File: config.mk
export PLATFORM = ihp-sg13g2
export DESIGN_NAME = circle_engine
export DESIGN_NICKNAME = d
export VERILOG_FILES = /design/src/rtl/circle_engine.sv
export SDC_FILE = /design/constraint.sdc
export NUM_CORES = 1
export LEC_CHECK = 0
export ABC_CLOCK_PERIOD_IN_PS = 5200
export BUFFER_PORTS_ARGS = -buffer_cell sg13g2_buf_4
export CAP_MARGIN = 40
export CORE_MARGIN = 20
export CORE_UTILIZATION = 50
export CTS_BUF_LIST = sg13g2_buf_4
export DETAILED_ROUTE_END_ITERATION = 8
export PLACE_DENSITY_LB_ADDON = 0.08
export SETUP_SLACK_MARGIN = 0.5
export SYNTH_ARGS = -nofsm -noshare
export SYNTH_HDL_FRONTEND = slang
export SYNTH_SLANG_ARGS = --single-unit
File: constraint.sdc
create_clock -name CLK50 -period 5.2 [get_ports CLK50]
set_input_delay 1.56 -clock CLK50 [delete_from_list [all_inputs] [get_ports CLK50]]
set_output_delay 1.56 -clock CLK50 [all_outputs]
set_load 0.02 [all_outputs]
File: src/rtl/circle_engine.sv
// circle_engine: midpoint circle rasteriser with outline mode and full-screen clear sweep.
// Define CIRCLE_ENGINE_FILL_EN to build the filled-span (SPAN) mode driven by the fill input.
module circle_engine #(
    parameter int XW    = 8,
    parameter int YW    = 7,
    parameter int RW    = 6,
    parameter int SCR_W = 160,
    parameter int SCR_H = 120,
    parameter int RMAX  = 59
) (
    input  logic          CLK50,
    input  logic          clearn,
    input  logic          start,
    input  logic          clr,
    input  logic          fill,
    input  logic [XW-1:0] xc,
    input  logic [YW-1:0] yc,
    input  logic [RW-1:0] rad,
    input  logic [2:0]    color,
    output logic [XW-1:0] x,
    output logic [YW-1:0] y,
    output logic [2:0]    color_out,
    output logic          plot_en,
    output logic          busy,
    output logic          done
);
    typedef enum logic [1:0] {CLEAR, IDLE, OUTLINE, SPAN} state_t;

    localparam logic signed [RW+2:0] D1 = (RW+3)'(1);
    localparam logic signed [RW+2:0] D3 = (RW+3)'(3);
    localparam logic signed [RW+2:0] D5 = (RW+3)'(5);
    localparam logic [XW:0]   X_LIM = (XW+1)'(SCR_W);
    localparam logic [YW:0]   Y_LIM = (YW+1)'(SCR_H);
    localparam logic [XW-1:0] X_END = XW'(SCR_W - 1);
    localparam logic [YW-1:0] Y_END = YW'(SCR_H - 1);
    localparam logic [RW-1:0] R_MAX = RW'(RMAX);

    state_t               r_state, w_state;
    logic [XW-1:0]        r_cx, w_cx_n, r_xc, w_xc, r_x, w_xo;
    logic [YW-1:0]        r_cy, w_cy_n, r_yc, w_yc, r_y, w_yo;
    logic [2:0]           r_col, w_col, r_co, w_co;
    logic [RW-1:0]        r_a, r_b, w_a, w_b, w_r, w_an, w_bn, w_a_n, w_b_n, w_mx, w_my;
    logic signed [RW+2:0] r_d, w_d, w_dn, w_d_n, w_ae, w_be;
    logic [2:0]           r_k, w_k, w_k_n;
    logic signed [RW:0]   w_s;
    logic [XW:0]          w_px;
    logic [YW:0]          w_py;
    logic                 r_plot, w_plot, r_done, w_done, w_idle, w_span, w_vis, w_last;

    // Step operands come straight from the inputs in IDLE so the first pixel leaves on the accept edge.
    assign w_idle = r_state == IDLE;
    assign w_r    = (rad > R_MAX) ? R_MAX : rad;
    assign w_xc   = w_idle ? xc : r_xc;
    assign w_yc   = w_idle ? yc : r_yc;
    assign w_col  = w_idle ? color : r_col;
    assign w_a    = w_idle ? '0 : r_a;
    assign w_b    = w_idle ? w_r : r_b;
    assign w_d    = w_idle ? D1 - $signed({3'b0, w_r}) : r_d;
    assign w_k    = w_idle ? '0 : r_k;

    assign w_ae   = $signed({3'b0, w_a});
    assign w_be   = $signed({3'b0, w_b});
    assign w_an   = w_a + 1'b1;
    assign w_bn   = w_d[RW+2] ? w_b : w_b - 1'b1;
    assign w_dn   = w_d[RW+2] ? w_d + (w_ae <<< 1) + D3 : w_d + ((w_ae - w_be) <<< 1) + D5;
    assign w_last = w_an > w_bn;

`ifdef CIRCLE_ENGINE_FILL_EN
    logic signed [RW:0] r_s, w_s_n;
    logic [RW-1:0]      w_sw;
    assign w_span = w_idle ? fill : r_state == SPAN;
    assign w_s    = w_idle ? '0 : r_s;
    assign w_sw   = w_k[1] ? w_b : w_a;
`else
    logic w_unused_fill;
    assign w_unused_fill = fill;
    assign w_span        = 1'b0;
    assign w_s           = '0;
`endif

    // Outline: r_k is the octant index; span: r_k[1:0] is the span index, w_s the column offset.
    assign w_mx  = w_k[2] ? w_b : w_a;
    assign w_my  = (w_span ? w_k[1] : w_k[2]) ? w_a : w_b;
    assign w_px  = w_span ? {1'b0, w_xc} + {{(XW-RW){w_s[RW]}}, w_s}
                 : w_k[0] ? {1'b0, w_xc} - {{(XW+1-RW){1'b0}}, w_mx}
                          : {1'b0, w_xc} + {{(XW+1-RW){1'b0}}, w_mx};
    assign w_py  = (w_span ? w_k[0] : w_k[1]) ? {1'b0, w_yc} - {{(YW+1-RW){1'b0}}, w_my}
                                              : {1'b0, w_yc} + {{(YW+1-RW){1'b0}}, w_my};
    assign w_vis = !w_px[XW] && w_px < X_LIM && !w_py[YW] && w_py < Y_LIM;

    always_comb begin
        w_state = r_state;
        w_cx_n  = r_cx;
        w_cy_n  = r_cy;
        w_a_n   = w_a;
        w_b_n   = w_b;
        w_d_n   = w_d;
        w_k_n   = w_k;
        w_xo    = w_px[XW-1:0];
        w_yo    = w_py[YW-1:0];
        w_co    = w_col;
        w_plot  = 1'b0;
        w_done  = 1'b0;
`ifdef CIRCLE_ENGINE_FILL_EN
        w_s_n   = w_s;
`endif
        if (r_done) begin
            w_state = IDLE;
        end else if (r_state == CLEAR || (w_idle && clr)) begin
            w_state = CLEAR;
            w_xo    = r_cx;
            w_yo    = r_cy;
            w_co    = '0;
            w_plot  = 1'b1;
            w_done  = r_cx == X_END && r_cy == Y_END;
            w_cx_n  = (r_cx == X_END) ? '0 : r_cx + 1'b1;
            w_cy_n  = (r_cx != X_END) ? r_cy : (r_cy == Y_END) ? '0 : r_cy + 1'b1;
        end else if (!w_idle || start) begin
            w_state = w_span ? SPAN : OUTLINE;
            w_plot  = w_vis;
            if (!w_span) begin
                w_done = w_b == '0 || (w_k == 3'd7 && w_last);
                w_k_n  = w_k + 1'b1;
                if (w_k == 3'd7) begin
                    w_a_n = w_an;
                    w_b_n = w_bn;
                    w_d_n = w_dn;
                end
            end
`ifdef CIRCLE_ENGINE_FILL_EN
            else begin
                w_done = w_b == '0 || (w_k[1:0] == 2'd3 && w_s == $signed({1'b0, w_sw}) && w_last);
                if (w_s != $signed({1'b0, w_sw})) begin
                    w_s_n = w_s + 1'b1;
                end else if (w_k[1:0] == 2'd3) begin
                    w_a_n = w_an;
                    w_b_n = w_bn;
                    w_d_n = w_dn;
                    w_k_n = '0;
                    w_s_n = -$signed({1'b0, w_an});
                end else begin
                    w_k_n = w_k + 1'b1;
                    w_s_n = -$signed({1'b0, (w_k[1:0] == 2'd0) ? w_a : w_b});
                end
            end
`endif
        end
    end

    always_ff @(posedge CLK50 or negedge clearn) begin
        if (!clearn) begin
            r_state <= CLEAR;
            r_cx    <= '0;
            r_cy    <= '0;
            r_xc    <= '0;
            r_yc    <= '0;
            r_col   <= '0;
            r_a     <= '0;
            r_b     <= '0;
            r_d     <= '0;
            r_k     <= '0;
            r_x     <= '0;
            r_y     <= '0;
            r_co    <= '0;
            r_plot  <= 1'b0;
            r_done  <= 1'b0;
        end else begin
            r_state <= w_state;
            r_cx    <= w_cx_n;
            r_cy    <= w_cy_n;
            r_a     <= w_a_n;
            r_b     <= w_b_n;
            r_d     <= w_d_n;
            r_k     <= w_k_n;
            r_x     <= w_xo;
            r_y     <= w_yo;
            r_co    <= w_co;
            r_plot  <= w_plot;
            r_done  <= w_done;
            if (w_idle) begin
                r_xc  <= xc;
                r_yc  <= yc;
                r_col <= color;
            end
        end
    end

`ifdef CIRCLE_ENGINE_FILL_EN
    always_ff @(posedge CLK50 or negedge clearn) begin
        if (!clearn) r_s <= '0;
        else         r_s <= w_s_n;
    end
`endif

    assign x         = r_x;
    assign y         = r_y;
    assign color_out = r_co;
    assign plot_en   = r_plot;
    assign done      = r_done;
    assign busy      = !w_idle;
endmodule

File: ihp-sg13g2_excerpts/config.mk
# Excerpt of ihp-sg13g2/config.mk
# The design's config.mk overrides what is set with ?=.
export DONT_USE_CELLS += \
sg13g2_lgcp_1 \
sg13g2_sighold \
sg13g2_slgcp_1 \
sg13g2_dfrbp_2
export CORE_MARGIN ?= 17.5
export PLACE_DENSITY ?= 0.65
export MIN_ROUTING_LAYER    ?= Metal2
export MAX_ROUTING_LAYER    ?= Metal5
File: ihp-sg13g2_excerpts/tech.lef
# Excerpt of ihp-sg13g2/lef/sg13g2_tech.lef
LAYER Metal1
  TYPE ROUTING ;
  DIRECTION HORIZONTAL ;
  PITCH 0.42 ;
  WIDTH 0.16 ;
END Metal1
LAYER Metal2
  TYPE ROUTING ;
  DIRECTION VERTICAL ;
  PITCH 0.48 ;
  WIDTH 0.20 ;
END Metal2
LAYER Metal3
  TYPE ROUTING ;
  DIRECTION HORIZONTAL ;
  PITCH 0.42 ;
  WIDTH 0.20 ;
END Metal3
LAYER Metal4
  TYPE ROUTING ;
  DIRECTION VERTICAL ;
  PITCH 0.48 ;
  WIDTH 0.20 ;
END Metal4
LAYER Metal5
  TYPE ROUTING ;
  DIRECTION HORIZONTAL ;
  PITCH 0.42 ;
  WIDTH 0.20 ;
END Metal5
# Excerpt of ihp-sg13g2/lef/sg13g2_stdcell.lef
SITE CoreSite
  CLASS CORE ;
  SIZE 0.48 BY 3.78 ;
END CoreSite
File: ihp-sg13g2_excerpts/setRC.tcl
# Excerpt of ihp-sg13g2/setRC.tcl
# kohm/um and pF/um, for estimates until the routed wires are extracted.
set_layer_rc -layer Metal2 -resistance 2.53519E-03 -capacitance 1.69121E-04
set_layer_rc -layer Metal3 -resistance 1.54329E-03 -capacitance 1.82832E-04
set_layer_rc -layer Metal4 -resistance 6.31424E-04 -capacitance 1.66454E-04
set_layer_rc -layer Metal5 -resistance 6.84051E-04 -capacitance 8.57431E-05
set_wire_rc -signal -resistance 2.07259E-03 -capacitance 1.73072E-04
set_wire_rc -clock -resistance 2.48603E-03 -capacitance 1.44812E-04
File: ihp-sg13g2_excerpts/cells.lib
/* An excerpt, not the whole library; the values are those that the flow read. It holds, for a
   selection of cell families, the type with the most total area after synthesis of run 1. It also
   covers part of the worst setup path after layout of run 1. Delay tables are given for some arcs
   of that path, cut to the rows and columns near its slews and loads. Further tables are examples,
   with their first few index points only. Other cells, attributes and tables are omitted. */
/* ihp-sg13g2/lib/sg13g2_stdcell_typ_1p20V_25C.lib */
library (sg13g2_stdcell_typ_1p20V_25C) {
  delay_model : table_lookup;
  capacitive_load_unit (1,pf);
  leakage_power_unit : "1pW";
  time_unit : "1ns";
  voltage_unit : "1V";
  nom_temperature : 25;
  nom_voltage : 1.2;
  operating_conditions (sg13g2_stdcell_typ_1p20V_25C) {
    process : 1;
    temperature : 25;
    voltage : 1.2;
  }
  lu_table_template (TIMING_DELAY_7x7ds1) {
    variable_1 : input_net_transition;
    variable_2 : total_output_net_capacitance;
  }
  power_lut_template (passive_POWER_7x1ds1) {
    variable_1 : input_transition_time;
  }
  cell (sg13g2_a21oi_1) {
    area : 9.072;
    pin (Y) {
      direction : "output";
      function : "!((A1*A2)+B1)";
      timing () {
        related_pin : "A1";
        timing_sense : negative_unate;
        timing_type : combinational;
        cell_fall (TIMING_DELAY_7x7ds1) {
          index_1 ("0.174, 0.3294");
          index_2 ("0.001, 0.0234");
          values ( \
            "0.0868663, 0.213236", \
            "0.112125, 0.271752" \
          );
        }
      }
    }
    pin (A1) {
      direction : "input";
      capacitance : 0.00301392;
    }
    pin (A2) {
      direction : "input";
      capacitance : 0.00304949;
    }
    pin (B1) {
      direction : "input";
      capacitance : 0.00287829;
    }
  }
  cell (sg13g2_buf_1) {
    area : 7.2576;
    pin (X) {
      direction : "output";
      function : "A";
      timing () {
        related_pin : "A";
        timing_sense : positive_unate;
        timing_type : combinational;
        cell_rise (TIMING_DELAY_7x7ds1) {
          index_1 ("0.0966, 0.174, 0.3294, 0.6408");
          index_2 ("0.001, 0.0234");
          values ( \
            "0.0829743, 0.149228", \
            "0.103788, 0.170779", \
            "0.132908, 0.202704", \
            "0.172056, 0.249008" \
          );
        }
      }
    }
    pin (A) {
      direction : "input";
      capacitance : 0.00226339;
    }
  }
  cell (sg13g2_dfrbpq_1) {
    area : 48.9888;
    cell_leakage_power : 510.516;
    pin (Q) {
      direction : "output";
      function : "IQ";
    }
    pin (CLK) {
      direction : "input";
      capacitance : 0.00276968;
      internal_power () {
        rise_power (passive_POWER_7x1ds1) {
          index_1 ("0.0186, 0.0966");
          values ( \
            "0.0110468, 0.0106605" \
          );
        }
      }
    }
    pin (D) {
      direction : "input";
      capacitance : 0.00141962;
    }
    pin (RESET_B) {
      direction : "input";
      capacitance : 0.00508666;
    }
    ff (IQ,IQN) {
      clear : "RESET_B'";
      clocked_on : "CLK";
      next_state : "D";
    }
  }
  cell (sg13g2_mux2_1) {
    area : 18.144;
    cell_leakage_power : 246.339;
    pin (X) {
      direction : "output";
      function : "(!S*A0)+(S*A1)";
    }
    pin (A0) {
      direction : "input";
      capacitance : 0.00278055;
    }
    pin (A1) {
      direction : "input";
      capacitance : 0.00288461;
    }
    pin (S) {
      direction : "input";
      capacitance : 0.00505031;
    }
  }
  cell (sg13g2_nand3b_1) {
    area : 12.7008;
    pin (Y) {
      direction : "output";
      function : "!(!A_N*B*C)";
      timing () {
        related_pin : "C";
        timing_sense : negative_unate;
        timing_type : combinational;
        cell_fall (TIMING_DELAY_7x7ds1) {
          index_1 ("0.0186, 0.0966");
          index_2 ("0.0234, 0.039");
          values ( \
            "0.196311, 0.289526", \
            "0.226951, 0.320666" \
          );
        }
      }
    }
    pin (A_N) {
      direction : "input";
      capacitance : 0.00222256;
    }
    pin (B) {
      direction : "input";
      capacitance : 0.00297309;
    }
    pin (C) {
      direction : "input";
      capacitance : 0.00298984;
    }
  }
  cell (sg13g2_nor4_2) {
    area : 21.7728;
    pin (Y) {
      direction : "output";
      function : "!(A+B+C+D)";
      timing () {
        related_pin : "C";
        timing_sense : negative_unate;
        timing_type : combinational;
        cell_rise (TIMING_DELAY_7x7ds1) {
          index_1 ("0.0186, 0.0966, 0.174");
          index_2 ("0.001, 0.0468");
          values ( \
            "0.0914896, 0.366506", \
            "0.115165, 0.392629", \
            "0.13108, 0.416917" \
          );
        }
      }
    }
    pin (A) {
      direction : "input";
      capacitance : 0.00575888;
    }
    pin (B) {
      direction : "input";
      capacitance : 0.00571716;
    }
    pin (C) {
      direction : "input";
      capacitance : 0.00567206;
    }
    pin (D) {
      direction : "input";
      capacitance : 0.00553397;
    }
  }
  cell (sg13g2_o21ai_1) {
    area : 9.072;
    cell_leakage_power : 126.64;
    pin (Y) {
      direction : "output";
      function : "!((A1+A2)*B1)";
      timing () {
        related_pin : "A1";
        timing_sense : negative_unate;
        timing_type : combinational;
        cell_fall (TIMING_DELAY_7x7ds1) {
          index_1 ("0.0186, 0.0966, 0.174, 0.3294");
          index_2 ("0.001, 0.0234");
          values ( \
            "0.0463427, 0.141384", \
            "0.0732122, 0.176555", \
            "0.089886, 0.206298", \
            "0.11147, 0.254549" \
          );
        }
      }
    }
    pin (A1) {
      direction : "input";
      capacitance : 0.00337155;
    }
    pin (A2) {
      direction : "input";
      capacitance : 0.0033406;
    }
    pin (B1) {
      direction : "input";
      capacitance : 0.00320963;
    }
  }
  cell (sg13g2_xnor2_1) {
    area : 14.5152;
    cell_leakage_power : 194.767;
    pin (Y) {
      direction : "output";
      function : "!(A^B)";
    }
    pin (A) {
      direction : "input";
      capacitance : 0.00562179;
    }
    pin (B) {
      direction : "input";
      capacitance : 0.00508831;
    }
  }
}
# Word-level counts from Yosys, hierarchy flattened
# Cells that the tools add are included.
[op_classes]
add_sub_neg = 15
n_lt_le_gt_ge = 4
n_eq_ne = 5
mux = 46
bitwise_logic = 2
reduce_logical = 17
[op_table]
columns = ["op", "n"]
rows = [
  ["$mux W6", 14],
  ["$mux W9", 7],
  ["$mux W8", 5],
  ["$mux W7", 4],
  ["$mux W3", 7],
  ["$add A9 B8 Y9", 2],
  ["$add A8 B6 Y9", 1],
  ["$add A9 B3 Y9 const B", 1],
  ["$add A9 B4 Y9 const B", 1],
  ["$lt A9 B8 Y1 const B", 1],
  ["$sub A8 B6 Y9", 1],
  ["$add A7 B6 Y8", 1],
  ["$add A8 B1 Y8 const B", 1],
  ["$eq A8 B8 Y1 const B", 1],
  ["$lt A8 B7 Y1 const B", 1],
  ["$ne A8 B8 Y1 const B", 1],
  ["$sub A7 B6 Y8", 1],
  ["$add A7 B1 Y7 const B", 1],
  ["$eq A7 B7 Y1 const B", 1],
  ["$sub A1 B6 Y7 const A", 1],
  ["$sub A6 B6 Y7", 1],
  ["$add A6 B1 Y6 const B", 1],
  ["$gt A6 B6 Y1", 1],
  ["$gt A6 B6 Y1 const B", 1],
  ["other kinds (15)", 32],
]
[word_totals]
register_bits = 79
input_bits = 29
out_inout_bits = 21
wordCells = 104

# Depth between registers and ports, before layout
# Gate-level depths: netlist of run 1.
[logic_depth]
ltp_word = 13
mapped_depth = 17
ltp_nobuf = 13

# Least setup slack after synthesis of run 1
# No wires, ideal clock.
[synth_path]
path_type = "input port to flip-flop"
start = "input rad[2]"
end = "register r_plot (netlist: plot_en)"
setup_time_ps = 117
arrival_time_ps = 3280
t_required_ps = 5083
path_slack_ps = 1802
path_stages = 13
n_path_buf = 2
cell_sequence = "buf_4 > and4_1 > buf_2 > nor3_2 > nor3_1 > mux2_1 > a221oi_1 > nor2b_2 > mux2_1 > nor4_2 > o21ai_1 > a221oi_1 > a21o_1"
[synth_between]
elab_chain_cells = 13
word_cells_on_any_way = 21
cone_classes = "add/sub (4); order compare (3); mux (9); reduce/logical (5)"
[synth_rtl]
columns = ["element", "line", "text"]
rows = [
  ["start, declared", "18", "input logic [RW-1:0] rad,"],
  ["$gt A6 B6 Y1", "52", "assign w_r = (rad > R_MAX) ? R_MAX : rad;"],
  ["$mux W6 *", "52", ""],
  ["$mux W6 *", "57", "assign w_b = w_idle ? w_r : r_b;"],
  ["$mux W6", "82", "assign w_mx = w_k[2] ? w_b : w_a;"],
  ["$add A8 B6 Y9 or $sub A8 B6 Y9 (tied branches)", "86, 85", ""],
  ["$mux W9", "85", ": w_k[0] ? {1'b0, w_xc} - {{(XW+1-RW){1'b0}}, w_mx}"],
  ["$lt A9 B8 Y1 or $logic_not A1 Y1 (tied branches)", "89", "assign w_vis = !w_px[XW] && w_px < X_LIM && !w_py[YW] && w_py < Y_LIM;"],
  ["$logic_and A1 B1 Y1 (2 in series)", "89", ""],
  ["$logic_and A1 B1 Y1 *", "89", ""],
  ["$mux W1 *", "118", "end else if (!w_idle || start) begin"],
  ["$mux W1 *", "109", "end else if (r_state == CLEAR || (w_idle && clr)) begin"],
  ["$mux W1 *", "107", "if (r_done) begin"],
  ["net w_plot", "48", "logic r_plot, w_plot, r_done, w_done, w_idle, w_span, w_vis, w_last;"],
  ["end signal, assigned", "178", "r_plot <= w_plot;"],
  ["end, declared", "48", ""],
]
# Mark *: on every way through the listed nets, which the timed path passes. The rest lies on a longest branch.
# A chain may end at the register's enable or synchronous reset.

# Worst setup path after layout of run 1
# Ends and elaborated chain as after synthesis.

# Cells and area after synthesis of run 1, for the excerpt's cell types
[synth_cells_by_type]
columns = ["lib_cell", "n", "total_area_um2"]
rows = [
  ["dfrbpq_1", 79, 3870.1],
  ["xnor2_1", 67, 972.5],
  ["o21ai_1", 84, 762.0],
  ["mux2_1", 36, 653.2],
  ["a21oi_1", 59, 535.2],
  ["buf_1", 46, 333.8],
  ["nand3b_1", 9, 114.3],
  ["nor4_2", 3, 65.3],
  ["other types (31)", 561, 5475.2],
  ["total", 944, 12781.8],
]

# Slew, load and delay along the final worst setup path of run 1
# With extracted wires. A load is pins plus wire; the timer also models wire resistance, so a delay can differ from the table's value at that load.
[layout_launch]
path_type = "input port to flip-flop"
port_arrival_ns = 1.5600
[layout_arcs]
columns = ["lib_cell", "arc", "edges", "input_wire_delay_ns", "input_transition_ns", "output_load_pF", "cell_delay_ns", "t_out_ns"]
rows = [
  ["buf_4", "A->X", "fall->fall", 0.0000, 0.0001, 0.0164, 0.0641, 1.6242],
  ["buf_1", "A->X", "fall->fall", 0.0004, 0.0262, 0.0267, 0.1185, 1.7431],
  ["nand4_1", "C->Y", "fall->rise", 0.0002, 0.0887, 0.0143, 0.1065, 1.8497],
  ["nand3b_1", "C->Y", "rise->fall", 0.0002, 0.0862, 0.0378, 0.3084, 2.1582],
  ["a22oi_1", "A1->Y", "fall->rise", 0.0010, 0.3554, 0.0337, 0.3661, 2.5253],
  ["a21oi_1", "A1->Y", "rise->fall", 0.0009, 0.3186, 0.0139, 0.2010, 2.7272],
  ["xor2_1", "B->X", "fall->rise", 0.0002, 0.1475, 0.0257, 0.2468, 2.9741],
  ["buf_1", "A->X", "rise->rise", 0.0001, 0.2332, 0.0213, 0.1765, 3.1508],
  ["nor4_1", "C->Y", "rise->fall", 0.0002, 0.0965, 0.0048, 0.0706, 3.2216],
  ["mux2_1", "A1->X", "fall->fall", 0.0001, 0.0656, 0.0086, 0.1416, 3.3632],
  ["nor4_2", "C->Y", "fall->rise", 0.0001, 0.0501, 0.0104, 0.1576, 3.5210],
  ["o21ai_1", "A1->Y", "rise->fall", 0.0001, 0.1487, 0.0104, 0.1312, 3.6523],
  ["a221oi_1", "B2->Y", "fall->rise", 0.0001, 0.0888, 0.0034, 0.1549, 3.8073],
  ["a21o_1", "A2->X", "rise->rise", 0.0000, 0.1137, 0.0033, 0.1306, 3.9380],
]
[layout_path_end]
arrival_time_ns = 3.9380
t_required_ns = 5.3869
path_slack_ns = 1.4489

==> run_results.csv, run 1 <==
group,metric,value,unit
clock_tree,cts_setup_buffers,0,
clock_tree,cts-root-buf,"buf_4",
power,p_total,1.91,mW
global_routing,antenna_found_initial,0,
floorplanning,fp-row-count,41,
timing,fin_crit_sh,0.721,
power,pwr-share-clk,0.142,
route,wl_metal4,1.02,mm
cells_and_area,fin_area,0.0133,mm2
setup_path,slowest_delay,0.37,ns
synth,synth-seq-cells,79,
setup_path,crit_type,"input port to flip-flop",
setup_path,crit_arrival,3.94,ns
synth,syn_area_per_cell,13.5,um2
setup_path,crit_top_cell,"buf_1",
global_routing,grt_max_degree,17,
floorplanning,core-area,0.0247,mm2
timing,grt_setup_unrepaired,"no",
job,maxCapViolCount,0,
synth,synth_flop_cell,"dfrbpq_1",
power,power.internal,1.35,mW
timing,min_period,3.75,ns
power,pwr-share-seq,0.511,
setup_path,required,5.39,ns
route,route.vias.total,6717,
power,powerDensity,143,mW/mm2
power,power_frac_comb,0.347,
timing,slew_viol_final,0,
cells_and_area,drive_gt1_frac,0.0838,
setup_path,endpoint_kind,"flip-flop",
timing,setup_slack,1.45,ns
synth,ys_seq_area_frac,0.303,
placed_design,pre_cts_ws,1.19,ns
setup_path,crit_fanout,8,
clock_tree,cts-buffers-inserted,17,
synth,synth_cells,944,
synth,synth_fp_nets,973,
clock_tree,cts_buffer_depth,2,
setup_path,path_cells,"buf_4, buf_1, nand4_1, nand3b_1, a22oi_1, a21oi_1, xor2_1, buf_1, nor4_1, mux2_1, nor4_2, o21ai_1, a221oi_1, a21o_1",
route,drt_iter0_drc,409,
timing,worstMarginPinSlew,0.610,ns
synth,synth_largest_area_cell,"dfrbpq_1",
clock_tree,cts_repair_resize_count,0,
clock_tree,clk_pin_slew_worst_paths,0.05,ns
placed_design,hpwl,21.1,mm
run_status,status,"finished with violations",
global_routing,grt_pass1_vias,6600,
setup_path,critPathTopFamily,"compound AO/OA/AOI/OAI gates",
power,ir_drop,0.00297,V
timing,skew,0.0142,ns
placed_design,place.gp.congestion,0.477,
clock_tree,clkLatencyLatePin,0.30,ns
timing,timing.final.hold_violations,0,
clock_tree,cts_hold_buffers,0,
setup_path,cpMaxStageDelayCell,"a22oi_1",
synth,yosys_warnings,1,
synth,ys_types,39,
clock_tree,htreeDepth,4,
route,wl_metal2,13.4,mm
route,routedWlPerCell,26.8,um
synth,synth_most_common_cell,"nand2_1",
timing,relSlewSlack,0.757,
power,p_leak,768,nW
global_routing,grt_first_pass_wirelength,42.3,mm
global_routing,grt_overflow,0,
timing,fmax,267,MHz
run_status,failed_checks,"max-fanout violations",
placed_design,placed_area,0.0131,mm2
synth,syn_area,0.0128,mm2
worst_hold_path,min_path_type,"flip-flop to flip-flop",
timing,setup_viol,0,
floorplanning,fp.dieArea,0.0400,mm2
cells_and_area,nets,1020,
route,wl_metal3,12.1,mm
route,firstDrtPassIters,5,
floorplanning,start_util,0.518,
synth,synthTopCellsByCount,"87 x nand2_1, 84 x nor2_1, 84 x o21ai_1",
clock_tree,cts_tree,"done",
placed_design,io_buffer_count,48,
route,drc,0,
floorplanning,die-width,200,um
route,wl,26.5,mm
synth,synth_area_leaders,"dfrbpq_1 30%, xnor2_1 7.6%, o21ai_1 6.0%, mux2_1 5.1%, nand2_1 4.9%",
synth,synth_top_area_frac,0.303,
floorplanning,die_y,200,um
cells_and_area,antennaDiodeCount,0,
timing,drv_fanout,1,
setup_path,path_buf_inv,3,
power,p_sw_frac,0.295,
floorplanning,taps,0,
cells_and_area,final_util,0.539,
clock_tree,cts_sinks,79,
setup_path,cp-start-kind,"input port",
route,vias_per_cell,6.78,
global_routing,grt_usage,0.0907,
route,final_antenna_net_count,0,
timing,fin_tns_setup,0,ns
floorplanning,io_pins,50,
power,switching_power,0.564,mW
cells_and_area,synthToLayoutAreaGrowth,4.23,%
registers in the layout, indices dropped and copies added, names as in the netlist:
register / cells
r_k: 3
r_d: 9
r_a: 6
r_cx: 8
plot_en: 1
x: 8
r_b: 6
r_yc: 7
r_col: 3
y: 7
color_out: 3
r_cy: 7
r_state: 2
done: 1
r_xc: 8
through the flow:
stage / cells / hold slack [ns]
floorplan: 944 / 0.269
global placement: 972 / 0.281
detailed placement: 972 / 0.288
CTS: 990 / 0.301
global route: 990 / 0.315
finish: 990 / 0.297
routing by layer:
layer | vias to the layer above | global-route usage | share of wire
Metal5 | - | 0 | 0.0015
Metal3 | 234 | 0.148 | 0.46
Metal1 | 3389 | - | -
Metal2 | 3091 | 0.220 | 0.50
Metal4 | 3 | 0.00213 | 0.039
worst paths after layout:
kind	startpoint	to	slack (ns)	cells past startpoint
worst max register to register	r_state[0]	done	2.05	15
worst max-delay path	rad[2]	plot_en	1.45	14
worst min register to register	r_cx[1]	r_cx[1]	0.30	1
min in group asynchronous	clearn	r_cy[3]	1.46	1
max in group asynchronous	clearn	r_k[1]	2.76	5
worst min-delay path	r_cx[1]	r_cx[1]	0.30	1
kinds of logic (layout without fill, tap and decap cells):
family | count (synthesis) | after routing | share of synthesized area
buffers and inverters | 127 | 173 | 0.0889
AND/OR/NAND/NOR | 402 | 402 | 0.285
multiplexers | 37 | 37 | 0.0527
XOR/XNOR | 92 | 92 | 0.104
flip-flops | 79 | 79 | 0.303
AO/OA/AOI/OAI | 207 | 207 | 0.166
layout by cell type, fill, tap and decap left out, drive strengths merged, types with 23 or more instances in the layout:
cell type / netlist / final
buf: 83 / 128
nand2: 87 / 87
nor2: 85 / 85
o21ai: 84 / 84
dfrbpq: 79 / 79
xnor2: 67 / 67
a21oi: 62 / 62
inv: 44 / 45
nand3: 39 / 39
mux2: 37 / 37
nor3: 32 / 32
and2: 29 / 29
xor2: 25 / 25
nand2b: 23 / 23
worst reg2reg max path: cells and delay by family (launching register included):
family	cells	stage delay (ns)
DFF	1	0.21
and+or+nand+nor	7	1.55
buffers and inverters	4	0.78
AOI/OAI and AO/OA	4	0.52
cell type report:
| cell class | instances | area (um2) |
|---|---|---|
| Sequential cell | 79 | 3870 |
| Clock inverter | 1 | 5.44 |
| Inverter | 44 | 270 |
| Multi-Input combinational cell | 738 | 7780 |
| Clock buffer | 17 | 247 |
| Timing Repair Buffer | 111 | 1150 |
| Fill cell | 1462 | 11400 |
power groups by stage:
stage,combinational [mW],clock (mW),sequential [mW]
after floorplan,0.487,0,0.987
after global placement,0.641,0,0.985
after detailed placement,0.658,0,0.988
after CTS,0.662,0.280,0.977
after global routing,0.734,0.305,0.985
final,0.664,0.270,0.977
No activity file was read; power rests on OpenSTA's default activity.
==> run 2: changes to the inputs <==
--- a/config.mk
+++ b/config.mk
@@ -5,7 +5,8 @@
 export SDC_FILE = /design/constraint.sdc
 export NUM_CORES = 1
 export LEC_CHECK = 0
-export ABC_CLOCK_PERIOD_IN_PS = 5200
+export ABC_AREA = 1
+export ABC_CLOCK_PERIOD_IN_PS = 3570
 export BUFFER_PORTS_ARGS = -buffer_cell sg13g2_buf_4
 export CAP_MARGIN = 40
 export CORE_MARGIN = 20
==> constraint.sdc (replaced) <==
create_clock -name CLK50 -period 3.57 [get_ports CLK50]
set_input_delay 1.071 -clock CLK50 [delete_from_list [all_inputs] [get_ports CLK50]]
set_output_delay 1.071 -clock CLK50 [all_outputs]
set_load 0.02 [all_outputs]
==> run_results.csv, run 2 <==
group,metric,value,unit
timing,fmax,354,MHz
clock_tree,htreeDepth,4,
setup_path,reg2regPathDepth,24,
clock_tree,cts_tree,"done",
worst_hold_path,hold_depth,2,
floorplanning,die-width,180,um
global_routing,grt_pass1_vias,4853,
worst_hold_path,min_to,"r_cx[3]",
route,drc,0,
route,routedWlPerCell,21.9,um
setup_path,critPathTopFamily,"simple AND/OR/NAND/NOR gates",
setup_path,reg2reg_slack,0.94,ns
timing,skew,0.00542,ns
setup_path,slowest_delay,0.16,ns
synth,yosys_warnings,1,
setup_path,cp-start-kind,"input port",
timing,fin_tns_setup,0,ns
synth,synth-seq-cells,79,
job,maxCapViolCount,0,
cells_and_area,largest-register,"r_d",
cells_and_area,largest_reg_flops,9,
clock_tree,cts-root-buf,"buf_4",
synth,ys_types,32,
setup_path,r2r-start,"r_state[1]",
timing,setup_slack,0.746,ns
placed_design,place.gp.congestion,0.501,
synth,synth_cells,760,
global_routing,grt_overflow,0,
global_routing,grt_max_degree,17,
timing,relSlewSlack,0.856,
cells_and_area,drive_gt1_frac,0.136,
synth,syn_area,0.00983,mm2
route,vias_per_cell,5.87,
global_routing,antenna_found_initial,0,
floorplanning,core-area,0.0190,mm2
floorplanning,fp-row-count,36,
clock_tree,cts_sinks,79,
setup_path,crit_fanout,6,
route,route.vias.total,4948,
clock_tree,cts-buffers-inserted,17,
cells_and_area,antennaDiodeCount,0,
synth,syn_area_per_cell,12.9,um2
global_routing,grt_first_pass_wirelength,30.1,mm
floorplanning,start_util,0.517,
route,final_antenna_net_count,0,
synth,synth_fp_nets,789,
placed_design,pre_cts_ws,0.361,ns
synth,synth_flop_cell,"dfrbpq_1",
floorplanning,die_y,180,um
worst_hold_path,holdCritStartpoint,"r_cx[3]",
setup_path,endpoint_kind,"flip-flop",
synth,synth_most_common_cell,"nand2_1",
timing,drv_fanout,1,
setup_path,cpMaxStageDelayCell,"a21oi_1",
route,firstDrtPassIters,4,
route,drt_iter0_drc,203,
floorplanning,fp.dieArea,0.0325,mm2
global_routing,grt_usage,0.0781,
route,wl,18.5,mm
clock_tree,cts_hold_buffers,0,
timing,min_period,2.82,ns
setup_path,crit_type,"input port to flip-flop",
clock_tree,cts_buffer_depth,2,
run_status,status,"finished with violations",
synth,synthTopCellsByCount,"134 x nand2_1, 90 x inv_1, 90 x nor2_1",
cells_and_area,fillCellCount,1117,
worst_hold_path,min_path_type,"flip-flop to flip-flop",
timing,fin_crit_sh,0.791,
setup_path,required,3.74,ns
timing,grt_setup_unrepaired,"no",
clock_tree,clk_pin_slew_worst_paths,0.04,ns
timing,timing.final.hold_violations,0,
timing,setup_viol,0,
cells_and_area,mostFrequentLayoutCell,"nand2_1",
synth,synth_largest_area_cell,"dfrbpq_1",
cells_and_area,synthToLayoutAreaGrowth,10.4,%
timing,slew_viol_final,0,
timing,worstMarginPinSlew,0.361,ns
setup_path,crit_arrival,2.99,ns
setup_path,path_buf_inv,4,
synth,ys_seq_area_frac,0.394,
placed_design,hpwl,15.0,mm
floorplanning,io_pins,50,
floorplanning,taps,0,
clock_tree,clkLatencyLatePin,0.29,ns
synth,synth_area_leaders,"dfrbpq_1 39%, nand2_1 9.9%, a21oi_1 6.9%, nor2_1 6.6%, xnor2_1 5.5%",
cells_and_area,most-common-layout-cells,"133 x nand2_1, 91 x inv_1, 90 x nor2_1",
setup_path,path_cells,"buf_4, nand2_2, nor2_1, nor3_1, nor2b_2, inv_2, a21oi_1, nand2_2, nand2_2, nand2_2, nand2_1, nand2_2, nand2_1, nand2_2, nand2_1, nand2_2, a21oi_1, inv_1, a21oi_1, a21oi_1, inv_1, nand3_1, nand2_1",
placed_design,io_buffer_count,48,
run_status,failed_checks,"max-fanout violations",
setup_path,timing.rr.end,"r_d[8]",
synth,synth_top_area_frac,0.394,
cells_and_area,nets,873,
setup_path,crit_top_cell,"nand2_2",
## run 2: timing repair
action | CTS | global route
setup buffers | 0 | 3
endpoints found under the hold margin | 0 | 0
gates resized for setup | 0 | 2
endpoints found under the setup margin | 0 | 3
## run 2: logic make-up after synthesis
group / synth area share
AND/OR/NAND/NOR: 0.309
multiplexers: 0.0148
AO/OA/AOI/OAI: 0.129
buffers and inverters: 0.0772
flip-flops: 0.394
XOR/XNOR: 0.0753
## run 2: final cells by class
cell class | instances | area (um2) | share of cell area
Clock buffer | 17 | 247 | 0.0227
Clock inverter | 1 | 5.44 | 0.000502
Inverter | 98 | 559 | 0.0515
Multi-Input combinational cell | 564 | 5210 | 0.480
Sequential cell | 79 | 3870 | 0.357
Timing Repair Buffer | 84 | 960 | 0.0885
## run 2: stage by stage
stage | cells | hold WS (ns) | utilization | area, um2
after CTS | 840 | 0.295 | 0.569 | 10800
after global routing | 843 | 0.314 | 0.571 | 10800
final | 843 | 0.295 | 0.571 | 10800
after global placement | 822 | 0.274 | 0.556 | 10600
after floorplan | 760 | 0.262 | - | 9830
after detailed placement | 822 | 0.282 | 0.556 | 10600
## run 2: worst max-delay path by stage
stage | to | cells after the start | slack [ns] | start
floorplan | plot_en | 21 | 0.82 | rad[5]
CTS | plot_en | 22 | 0.67 | rad[3]
global route | plot_en | 27 | 0.51 | rad[3]
detailed placement | plot_en | 22 | 0.36 | rad[3]
finish | r_d[8] | 23 | 0.75 | rad[3]
global placement | plot_en | 22 | 0.47 | rad[3]
## run 2: metal layers
metal	up-vias	GRT usage	wire, um
Metal5	-	0	0
Metal4	0	0	558
Metal1	2641	-	-
Metal3	111	0.123	7950
Metal2	2196	0.198	9960
## run 2: worst reg2reg max path: stages (launching register included)
cell and delay, ns:
dfrbpq_1 0.20, inv_4 0.03, nand2_2 0.15, buf_1 0.17, buf_1 0.19, nand2_1 0.09, nor2b_2 0.18, nor2b_1 0.08
o21ai_1 0.15, nand2_2 0.11, nand2_2 0.05, nand2_2 0.08, nand2_1 0.08, nand2_2 0.06, nand2_1 0.07, nand2_2 0.06
nand2_1 0.07, nand2_2 0.10, a21oi_1 0.14, inv_1 0.05, a21oi_1 0.11, a21oi_1 0.10, inv_1 0.05, nand3_1 0.09
nand2_1 0.05
Power of run 2 is not shown: default switching activity piles up to over one toggle a cycle in this logic, so the estimate is an artifact.
